[src/rtl/decoder_sched.sv]
// Sequencer for the constant-weight decoder core: codeword FIFO, start pulse, bit packer with valid/ready output.
// msg_valid one cycle after the MSG_W-th dec_ready; a packed word is dropped (err_overrun) if the holding reg is blocked.
module decoder_sched #(
  parameter int CW_W  = 11,
  parameter int DEPTH = 8,
  parameter int MSG_W = 8,
  parameter int NB_W  = 4
) (
  input  logic            clk,
  input  logic            rst,
  input  logic [CW_W-1:0] cw_in,
  input  logic            cw_in_valid,
  output logic            cw_in_ready,
  input  logic            frame_start,
  output logic            dec_rst_b,
  output logic            dec_start,
  output logic [CW_W-1:0] dec_cw_word,
  output logic            dec_fifoempty,
  input  logic            dec_readfifo,
  input  logic            dec_bin_msg,
  input  logic            dec_ready,
  input  logic            dec_done,
  output logic [MSG_W-1:0] msg_out,
  output logic [NB_W-1:0] msg_nbits,
  output logic            msg_last,
  output logic            msg_valid,
  input  logic            msg_ready,
  output logic            busy,
  output logic            frame_done,
  output logic            err_underflow,
  output logic            err_overrun
);
  localparam int AW = $clog2(DEPTH);

  typedef enum logic [2:0] {S_IDLE, S_START, S_RUN, S_FLUSH, S_FIN} state_t;

  state_t           r_state;
  state_t           w_state_nxt;
  logic [CW_W-1:0]  r_mem [DEPTH];
  logic [AW-1:0]    r_wr;
  logic [AW-1:0]    r_rd;
  logic [AW:0]      r_cnt;
  logic [CW_W-1:0]  r_dec_cw;
  logic             r_err_uf;
  logic             r_err_ov;
  logic             r_dec_rst_b;
  logic [MSG_W-1:0] r_acc;
  logic [NB_W-1:0]  r_bitcnt;
  logic [MSG_W-1:0] r_msg;
  logic [NB_W-1:0]  r_nbits;
  logic             r_last;
  logic             r_msg_vld;

  logic             w_push;
  logic             w_pop;
  logic             w_bit_in;
  logic             w_word_full;
  logic             w_hold_free;
  logic             w_xfer;
  logic [MSG_W-1:0] w_acc_upd;
  logic             w_dec_start;
  logic             w_frame_done;

  assign cw_in_ready   = (r_cnt != (AW+1)'(DEPTH));
  assign dec_fifoempty = (r_cnt == '0);
  assign w_push        = cw_in_valid && cw_in_ready;
  assign w_pop         = dec_readfifo && !dec_fifoempty;

  // Storage has no reset; emptiness is tracked by r_cnt alone.
  always_ff @(posedge clk) begin
    if (w_push) r_mem[r_wr] <= cw_in;
  end

  always_ff @(posedge clk) begin
    if (rst) begin
      r_wr     <= '0;
      r_rd     <= '0;
      r_cnt    <= '0;
      r_dec_cw <= '0;
      r_err_uf <= 1'b0;
    end else begin
      if (w_push) r_wr <= r_wr + AW'(1);
      if (w_pop) begin
        r_rd     <= r_rd + AW'(1);
        r_dec_cw <= r_mem[r_rd];
      end
      if (dec_readfifo && dec_fifoempty) r_err_uf <= 1'b1;
      if (w_push && !w_pop)      r_cnt <= r_cnt + (AW+1)'(1);
      else if (!w_push && w_pop) r_cnt <= r_cnt - (AW+1)'(1);
    end
  end

  always_ff @(posedge clk) begin
    r_dec_rst_b <= !rst;
  end

  assign w_bit_in    = (r_state == S_RUN) && dec_ready;
  assign w_word_full = w_bit_in && (r_bitcnt == NB_W'(MSG_W - 1));
  assign w_hold_free = !r_msg_vld || msg_ready;
  assign w_xfer      = r_msg_vld && msg_ready;
  assign w_acc_upd   = r_acc | (MSG_W'(dec_bin_msg) << r_bitcnt);

  always_ff @(posedge clk) begin
    if (rst) begin
      r_state <= S_IDLE;
    end else begin
      r_state <= w_state_nxt;
    end
  end

  always_comb begin
    w_state_nxt  = r_state;
    w_dec_start  = 1'b0;
    w_frame_done = 1'b0;
    case (r_state)
      S_IDLE:  if (frame_start) w_state_nxt = S_START;
      S_START: begin
        w_dec_start = 1'b1;
        w_state_nxt = S_RUN;
      end
      S_RUN:   if (dec_done) w_state_nxt = S_FLUSH;
      S_FLUSH: if (w_hold_free) w_state_nxt = S_FIN;
      S_FIN: begin
        if (w_xfer) begin
          w_frame_done = 1'b1;
          w_state_nxt  = S_IDLE;
        end
      end
      default: w_state_nxt = S_IDLE;
    endcase
  end

  always_ff @(posedge clk) begin
    if (rst) begin
      r_acc     <= '0;
      r_bitcnt  <= '0;
      r_msg     <= '0;
      r_nbits   <= '0;
      r_last    <= 1'b0;
      r_msg_vld <= 1'b0;
      r_err_ov  <= 1'b0;
    end else begin
      if (w_xfer) r_msg_vld <= 1'b0;
      case (r_state)
        S_IDLE: begin
          if (frame_start) begin
            r_acc    <= '0;
            r_bitcnt <= '0;
          end
        end
        S_RUN: begin
          if (w_word_full) begin
            r_acc    <= '0;
            r_bitcnt <= '0;
            if (w_hold_free) begin
              r_msg     <= w_acc_upd;
              r_nbits   <= NB_W'(MSG_W);
              r_last    <= 1'b0;
              r_msg_vld <= 1'b1;
            end else begin
              r_err_ov <= 1'b1;
            end
          end else if (w_bit_in) begin
            r_acc    <= w_acc_upd;
            r_bitcnt <= r_bitcnt + NB_W'(1);
          end
        end
        S_FLUSH: begin
          // Partial (possibly empty) tail word; unused acc bits are already zero.
          if (w_hold_free) begin
            r_msg     <= r_acc;
            r_nbits   <= r_bitcnt;
            r_last    <= 1'b1;
            r_msg_vld <= 1'b1;
          end
        end
        default: ;
      endcase
    end
  end

  assign dec_rst_b     = r_dec_rst_b;
  assign dec_start     = w_dec_start;
  assign dec_cw_word   = r_dec_cw;
  assign msg_out       = r_msg;
  assign msg_nbits     = r_nbits;
  assign msg_last      = r_last;
  assign msg_valid     = r_msg_vld;
  assign busy          = (r_state != S_IDLE);
  assign frame_done    = w_frame_done;
  assign err_underflow = r_err_uf;
  assign err_overrun   = r_err_ov;

endmodule

[config.mk]
export PLATFORM = asap7
export DESIGN_NAME = decoder_sched
export DESIGN_NICKNAME = d
export VERILOG_FILES = /design/src/rtl/decoder_sched.sv
export SDC_FILE = /design/constraint.sdc
export NUM_CORES = 1
export LEC_CHECK = 0
export ABC_AREA = 1
export BUFFER_PORTS_ARGS = -buffer_cell BUFx2_ASAP7_75t_R
export CAP_MARGIN = 20
export CORE_ASPECT_RATIO = 1.2
export CORE_MARGIN = 1.2
export CORE_UTILIZATION = 40
export CORNER = TC
export CTS_CLUSTER_SIZE = 16
export DETAILED_ROUTE_END_ITERATION = 6
export GPL_TIMING_DRIVEN = 0
export PLACE_DENSITY = 0.69
export SYNTH_ARGS = -nofsm -noshare
export SYNTH_HDL_FRONTEND = slang
export SYNTH_SLANG_ARGS = --single-unit
[constraint.sdc]
# times in ps, capacitances in fF
create_clock -name clk -period 270 [get_ports clk]
set_input_delay 0 -clock clk [delete_from_list [all_inputs] [get_ports clk]]
set_output_delay 0 -clock clk [all_outputs]
set_load 2 [all_outputs]
==> metrics, run 1 <==
Skew-Pair Late Insertion Delay 85 ps; period utilization 103%; WP data arrival 351 ps; antenna-violating nets left 0; Main synth FF type DFFHQNx1; synthesized flop and latch total 141; Critical Path Fanout Max 4; Critical path origin r_cnt[2]; Final TNS setup -20.5 ps; drt first pass iters 4; leak pwr about 110 nW; routed len/inst 1.86 um; Worst VDD drop 6.48 mV; Port Buffers 51; Worst-Margin Slew 73.9 ps; global placement routability congestion 0.560; area fraction of the dominant cell type after synthesis 40.7%; Critical Path End Type flop; vias 6,965; TritonCTS clock tree done; Async S/R FF share, synth 0%; Setup CP Type reg -> reg; RSZ-0062 raised after global routing yes; Final min period 277 ps; ANT cells 0; global-route wire length before repair 3220 um; area of the mapped netlist 101 um2; fmax 3610 MHz; area leader, netlist DFFHQNx1; final setup fails 7; Post-DP HPWL 1470 um; failing checks negative setup slack; Clock Skew 5.65 ps; CTS Buffer Depth 2; CP required around 340 ps; P&R area growth vs syn 20.9%; Syn Nets 827; Yosys cell types 28; largest net degree at the start of global routing 17; MaxCap Viol Count 0; Mean Syn Cell Area 0.125 um2; Root Buffer BUFx4; fillers 1,292; CP startpoint kind flop; vias in the first global route 6,476; Min-Delay Path Class in -> reg; normalized max-slew margin approximately three quarters; final hold slack 1.58 ps; Final Power around 2.8 mW; worst r2r src r_cnt[2]; H-tree levels 4; max-slew violations 0; CTS Buf Count 17; sequential fraction of the synthesis area around 40%; grt total ovfl 0; share of layout cells above drive strength 1 27.0%; Ys Warns 1; outcome finished, violations left; Worst Hold Launch cw_in[5]; setup ws final -7.22 ps; Clock transition at path regs 16 ps; I/O Pins 53; Iteration-0 DRC Markers 137; post-route DRC violation count 0; DR vias/cell between 6 and 7; CORE AREA about 250 um2; Initial Util 41.1%; Hold Vio Cnt, Final 0; die area 335 um2; overall routing resource usage 7.63%; site row count 63; Layout Nets between 900 and 1,000; drt total wl 2060 um; die height 19.8 um; largest cells by area after synthesis DFFHQNx1, NOR2x1, AO21x1; PD cells approximately 23,000 nW/um2; Clock Sinks 141; die width 16.9 um; Syn Inst Count 806
[critical path, cell delays in order (launching register included)]
cell and delay (ps):
DFFHQNx2 68, INVx3 15, NOR2x2 11, AOI21x1 29
NAND2x1 25, FAx1 39, INVx1 19, OAI21x1 11
NAND2x1 14, AND2x2 24, NOR2x1 10
[final cells by class]
type,instances,area (um2),share of cell area (%)
Multi-Input combinational cell,531,52.8,43.2
Timing Repair Buffer,142,10.8,8.87
Clock buffer,21,4.39,3.59
Buffer,47,4.39,3.59
Sequential cell,141,41.1,33.6
Inverter,87,3.91,3.19
Clock inverter,11,1.15,0.942
Tap cell,126,3.67,3.00
[what timing repair did]
| item | CTS | global route |
|---|---|---|
| resized for setup | 8 | 29 |
| endpoints found under the hold margin | 141 | 8 |
| gates cloned | 0 | 2 |
| setup buffers | 6 | 16 |
| pin swaps | 10 | 8 |
| hold buffers | 62 | 5 |
| setup endpoints to repair | 94 | 89 |
[flip-flops by register name, indices dropped and copies added, names as in the netlist]
signal,count
r_bitcnt,4
r_acc,8
r_rd,3
msg_last,1
msg_valid,1
dec_cw_word,11
msg_nbits,4
r_wr,3
msg_out,8
r_state,3
dec_rst_b,1
err_underflow,1
r_mem,88
r_cnt,4
err_overrun,1
[metrics by stage]
stage / utilization (%) / cells / setup slack [ps] / instance area, um2
2_1_floorplan: - / 806 / -16.6 / 101
3_3_place_gp: 44.1 / 983 / -34.2 / 109
3_5_place_dp: 44.1 / 983 / -37.4 / 109
4_1_cts: 48.5 / 1083 / -5.45 / 119
5_1_grt: 49.7 / 1106 / -16.7 / 122
6_report: 49.7 / 1106 / -7.22 / 122
[final timing paths]
| kind | to | slack (ps) | depth (start not counted) |
|---|---|---|---|
| setup / recovery | r_cnt[2] | -7 | 10 |
| hold / removal | r_mem[7][5] | 2 | 5 |
| setup reg to reg | r_cnt[2] | -7 | 10 |
| hold reg to reg | err_overrun | 53 | 1 |
[report_power, final]
group | total, mW | switching [mW] | internal [mW]
clock | 0.623 | 0.264 | 0.359
combinational | 1.06 | 0.587 | 0.470
sequential | 1.09 | 0.140 | 0.952
total | 2.77 | 0.991 | 1.78
[per-layer routing]
layer	vias to the layer above	routed length (um)	global-route usage (%)
M5	0	53	2.13
M2	3749	794	16.0
M4	52	111	1.87
M6	0	0	0
M3	244	1100	16.8
M1	2920	-	-
M7	-	0	0
[placed cells by master (no fill, tap or decap), types with 2 or more instances in the layout]
cell type	count
AOI21x1	75
BUFx6f	11
NOR2x2	14
AND2x2	7
NOR3x1	2
INVx2	5
NAND3x1	2
OAI21x1	78
AND3x1	9
INVx3	8
BUFx3	36
OA21x2	10
BUFx10	16
BUFx4f	2
INVx5	2
OR4x1	4
NAND2x1	37
BUFx24	2
NAND2x2	4
BUFx2	141
AO21x1	104
NOR2x1	168
DFFHQNx1	140
INVx1	81
OR3x1	12
[kinds of logic after synthesis]
family	Yosys count	synth area share (%)
fa+ha+maj	1	0.202
compound gates	269	28.0
simple gates	260	23.1
xor+xnor	1	0.159
flops	141	40.7
buf+inv	134	7.86
[cells in the mapped netlist (2+ instances only)]
cell      number
NAND3x1        2
NOR3x1         2
NOR2x2         4
OR4x1          4
NAND2x1       40
AND3x1         9
OAI21x1       78
AND2x2         7
INVx1         85
BUFx2         28
DFFHQNx1     141
OA21x2        10
NOR2x1       178
BUFx6f         6
OR3x1         12
AO21x1       104
BUFx3         11
AOI21x1       75
Power figures use the tool's default switching activity.
==> run 2, diff against run 1 <==
--- a/config.mk
+++ b/config.mk
@@ -16,6 +16,7 @@
 export DETAILED_ROUTE_END_ITERATION = 6
 export GPL_TIMING_DRIVEN = 0
 export PLACE_DENSITY = 0.69
+export REMOVE_ABC_BUFFERS = 1
 export SYNTH_ARGS = -nofsm -noshare
 export SYNTH_HDL_FRONTEND = slang
 export SYNTH_SLANG_ARGS = --single-unit
==> run 2 against run 1 <==
The flow still finishes with violations (negative setup slack). Via count up 4.6%. Sequential cell count stayed put. Worst hold slack improved by 2.3 ps. Non-clock buffer count down 13. Largest power group unchanged.
==> metrics, run 2 (synthesis results as in run 1) <==
outcome finished, violations left; failing checks negative setup slack; Min-Delay Path Class in -> reg; commonest non-fill, non-tap cell in the layout NOR2x1; Clock transition at path regs between 15 and 20 ps; die height a little under 20 um; Root Buffer BUFx4; Hold Vio Cnt, Final 0; CP required approximately 350 ps; max FFs per register 88; TritonCTS clock tree done; r2r worst-path depth 10; overall routing resource usage 8.04%; vias in the first global route a little under 7,000; Worst-Margin Slew 199 ps; Layout Nets 989; Worst VDD drop 6.31 mV; Critical Path Fanout Max 6; Iteration-0 DRC Markers 162; Initial Util between 40 and 50%; DR vias/cell 6.58; CTS Buffer Depth 2; worst r2r src r_cnt[2]; Post-DP HPWL 1150 um; period utilization 102%; Worst R2R End r_mem[0][7]; ANT cells 0; routed len/inst 2.00 um; H-tree levels 4; die width 16.9 um; Finished Cell Area about 130 um2; placed cell areas ~110 um2; Port Buffers 52; Setup CP Type reg -> reg; share of layout cells above drive strength 1 29.1%; final setup fails 22; CP startpoint kind flop; drt total wl approximately 2200 um; setup ws final -4.72 ps; leak pwr approximately 120 nW; Critical Path End Type flop; CTS Buf Count 17; WHS Endpoint r_acc[0]; post-route DRC violation count 0; fmax approximately 3600 MHz; global-route wire length before repair 3380 um; max-slew violations 0; die area 335 um2; Final Power about 2.9 mW; CORE AREA 246 um2; PD cells about 23,000 nW/um2; Clock Sinks about 140; vias 7,287; P&R area growth vs syn 25.8%; global placement routability congestion 0.526; Placement Setup Slack -146 ps; grt total ovfl 0; Clock Skew 7.49 ps; site row count between 60 and 70; hold path depth 6; largest register by flop count r_mem; WP data arrival 355 ps; Skew-Pair Late Insertion Delay between 80 and 90 ps; normalized max-slew margin 37.7%; antenna-violating nets left 0; commonest cells after routing, fill and taps aside NOR2x1, DFFHQNx1, BUFx2, AO21x1, INVx1; largest net degree at the start of global routing 33; RSZ-0062 raised after global routing yes; I/O Pins 53; FF-to-FF setup slack -5 ps; Worst Hold Launch dec_bin_msg; Final min period 275 ps; drt first pass iters 3; MaxCap Viol Count 0
run 2: cell count changes in the layout (fill, tap and decap cells not counted), sizes merged:
cell,before,now
BUF,210,199
CKINVDC,1,2
NAND2,41,43
NOR2,182,194
INV,97,94
run 2: power by group:
part           switching (mW)  total [mW]  leakage [nW]  internal, mW
clock                   0.280       0.726          9.48         0.446
combinational           0.603        1.10          73.7         0.501
sequential              0.149        1.10          32.0         0.953
run 2: through the flow:
step	hold slack [ps]	util, %	setup TNS (ps)	cells
2_1_floorplan	-5.29	-	-7465	759
3_3_place_gp	36.8	42.4	-12798	937
3_5_place_dp	36.9	43.0	-6967	942
4_1_cts	1.51	50.0	0	1081
5_1_grt	2.71	51.7	-396	1107
6_report	3.90	51.7	-31.6	1107
run 2: what timing repair did:
item                                   4_1_cts  5_1_grt
setup buffers                               28       22
endpoints found under the hold margin      137        0
gates cloned                                10        4
pin swaps                                   13       11
resized for setup                           26       31
setup endpoints to repair                  126       98
hold buffers                                69        0
run 2: layout make-up:
cell class,instances,area [um2]
Inverter,87,3.95
Tap cell,126,3.67
Sequential cell,141,41.2
Multi-Input combinational cell,545,55.6
Fill cell,1213,119
Clock inverter,9,1.37
Clock buffer,23,5.39
Timing Repair Buffer,176,16.0
run 2: worst max-delay path by stage:
stage	slack, ps	cells past startpoint	start	to
6_report	-5	10	r_cnt[2]	r_mem[0][7]
5_1_grt	-13	10	r_cnt[2]	r_mem[0][0]
4_1_cts	0.6	9	r_cnt[2]	r_mem[4][2]
3_5_place_dp	-146	7	r_rd[0]	dec_cw_word[5]
3_3_place_gp	-578	6	r_rd[0]	dec_cw_word[5]
2_1_floorplan	-446	6	r_rd[0]	dec_cw_word[0]
run 2: metal layers:
layer	global-route usage, %	routed length (um)	up-vias
M1	-	-	2936
M7	0	0	-
M2	17.7	838	3982
M6	0	0	0
M3	17.5	1170	336
M5	1.72	35	0
M4	1.88	170	33
run 2: worst max-delay path: stages (launching register included):
cell and delay (ps):
DFFHQNx2 69, INVx3 15, NOR2x2 12, AOI21x1 22
BUFx6f 25, NAND2x2 14, BUFx3 25, NOR2x2 14
BUFx6f 28, NOR2x1 14, AO21x1 23
==> run 3, diff against run 2 <==
--- a/config.mk
+++ b/config.mk
@@ -14,7 +14,7 @@
 export CORNER = TC
 export CTS_CLUSTER_SIZE = 16
 export DETAILED_ROUTE_END_ITERATION = 6
-export GPL_TIMING_DRIVEN = 0
+export GPL_TIMING_DRIVEN = 1
 export PLACE_DENSITY = 0.69
 export REMOVE_ABC_BUFFERS = 1
 export SYNTH_ARGS = -nofsm -noshare
==> run 3 against run 2 <==
The run now ends clean. Worst hold slack lost 0.96 ps. Power shrank 5.1%. Die area did not move. Largest power group unchanged. Highest routed layer unchanged.
==> metrics, run 3 (synthesis results as in run 1) <==
outcome complete, no violations; drt first pass iters 4; largest net degree at the start of global routing 25; CP startpoint kind flop; Port Buffers 52; Post-DP HPWL 1280 um; Final Util 49.6%; H-tree levels 4; fmax 3810 MHz; share of layout cells above drive strength 1 24.7%; post-route DRC violation count 0; max FFs per register 88; P&R area growth vs syn 20.7%; fin cells about 1,100; final hold slack 2.93 ps; Min-Delay Path Class in -> reg; final setup fails 0; placed cell count 986; Worst Hold Launch msg_ready; Clock Sinks 141; Critical Path Fanout Max 4; routed len/inst 1.69 um; normalized max-slew margin between 60 and 70%; Layout Nets 978; Clock transition at path regs 16 ps; Worst VDD drop 5.52 mV; vias about 6,800; Initial Util 41.1%; drt total wl 1850 um; RSZ-0062 raised after global routing yes; leak pwr 108 nW; largest register by flop count r_mem; global placement routability congestion 0.540; antenna-violating nets left 0; CTS Buffer Depth 2; Final min period 262 ps; Skew-Pair Late Insertion Delay roughly 84 ps; grt total ovfl 0; MaxCap Viol Count 0; max-slew violations 0; placed cell areas ~110 um2; CP required about 350 ps; CTS Buf Count 17; site row count between 60 and 70; die width 16.9 um; CORE AREA 246 um2; die height 19.8 um; global-route wire length before repair 3070 um; worst r2r src r_cnt[2]; Worst-Margin Slew 103 ps; Clock Skew 5.04 ps; Finished Cell Area 122 um2; commonest non-fill, non-tap cell in the layout NOR2x1; PD cells 22,800 nW/um2; die area about 340 um2; Critical Path End Type flop; DR vias/cell 6.18; overall routing resource usage 7.01%; I/O Pins 53; fillers 1,247; vias in the first global route 6,467; Critical path origin r_cnt[2]; ANT cells 0; WP data arrival 343 ps; period utilization between 90% and 100%; Hold Vio Cnt, Final 0; Iteration-0 DRC Markers approximately 140; Setup CP Type reg -> reg; commonest cells after routing, fill and taps aside NOR2x1, DFFHQNx1, BUFx2, AO21x1, INVx1; TritonCTS clock tree done; Root Buffer BUFx4
run 3: cell count changes in the layout (fill, tap and decap cells not counted), sizes merged:
| cell | before | now |
|---|---|---|
| NOR2 | 194 | 182 |
| INV | 94 | 96 |
| NAND2 | 43 | 41 |
| BUF | 199 | 200 |
run 3: area by class of cell:
cell class	instances	area, um2	share of cell area, %
well taps	126	3.67	3.01
flip-flops and latches	141	41.1	33.7
clock inverters	11	1.53	1.25
repair buffers	179	15.1	12.4
inverters	87	3.86	3.16
clock buffers	21	4.65	3.81
multi-input cells	531	52.1	42.7
run 3: power by group:
| group | total (mW) | internal (mW) | switching [mW] |
|---|---|---|---|
| Clock | 0.663 | 0.388 | 0.275 |
| Sequential | 1.10 | 0.952 | 0.143 |
| Combinational | 1.02 | 0.460 | 0.563 |
| Total | 2.78 | 1.80 | 0.982 |
run 3: what timing repair did:
action,4_1_cts,5_1_grt
hold buffers,73,1
gates resized for setup,0,4
endpoints found under the hold margin,139,4
setup endpoints to repair,0,31
setup buffers,0,4
run 3: critical path: stages, from the launching register on:
cell      delay (ps)
DFFHQNx1          70
INVx3             18
NOR2x2            13
AOI21x1           20
NAND2x1           19
FAx1              30
BUFx3             27
OAI21x1           11
NAND2x1           17
AND2x2            24
NOR2x1            10
run 3: worst paths after layout:
kind                   to  slack [ps]  depth (start not counted)
max reg2reg      r_cnt[2]           8                         10
max              r_cnt[2]           8                         10
min             msg_valid           3                          7
min reg2reg  msg_nbits[3]          53                          1
run 3: layer usage:
layer,global-route usage [%],routed length [um]
M2,15.9,767
M7,0,0
M5,1.48,29
M3,14.6,936
M4,2.03,112
M6,0,0
run 3: per-stage QoR:
stage / power [mW] / TNS (ps) / setup WS (ps)
after floorplan: 1.95 / -7465 / -446
final: 2.78 / 0 / 7.66
after global placement: 2.10 / 0 / 2.35
after global routing: 2.88 / -14.1 / -3.27
after detailed placement: 2.11 / -0.516 / -0.516
after CTS: 2.79 / 0 / 3.55
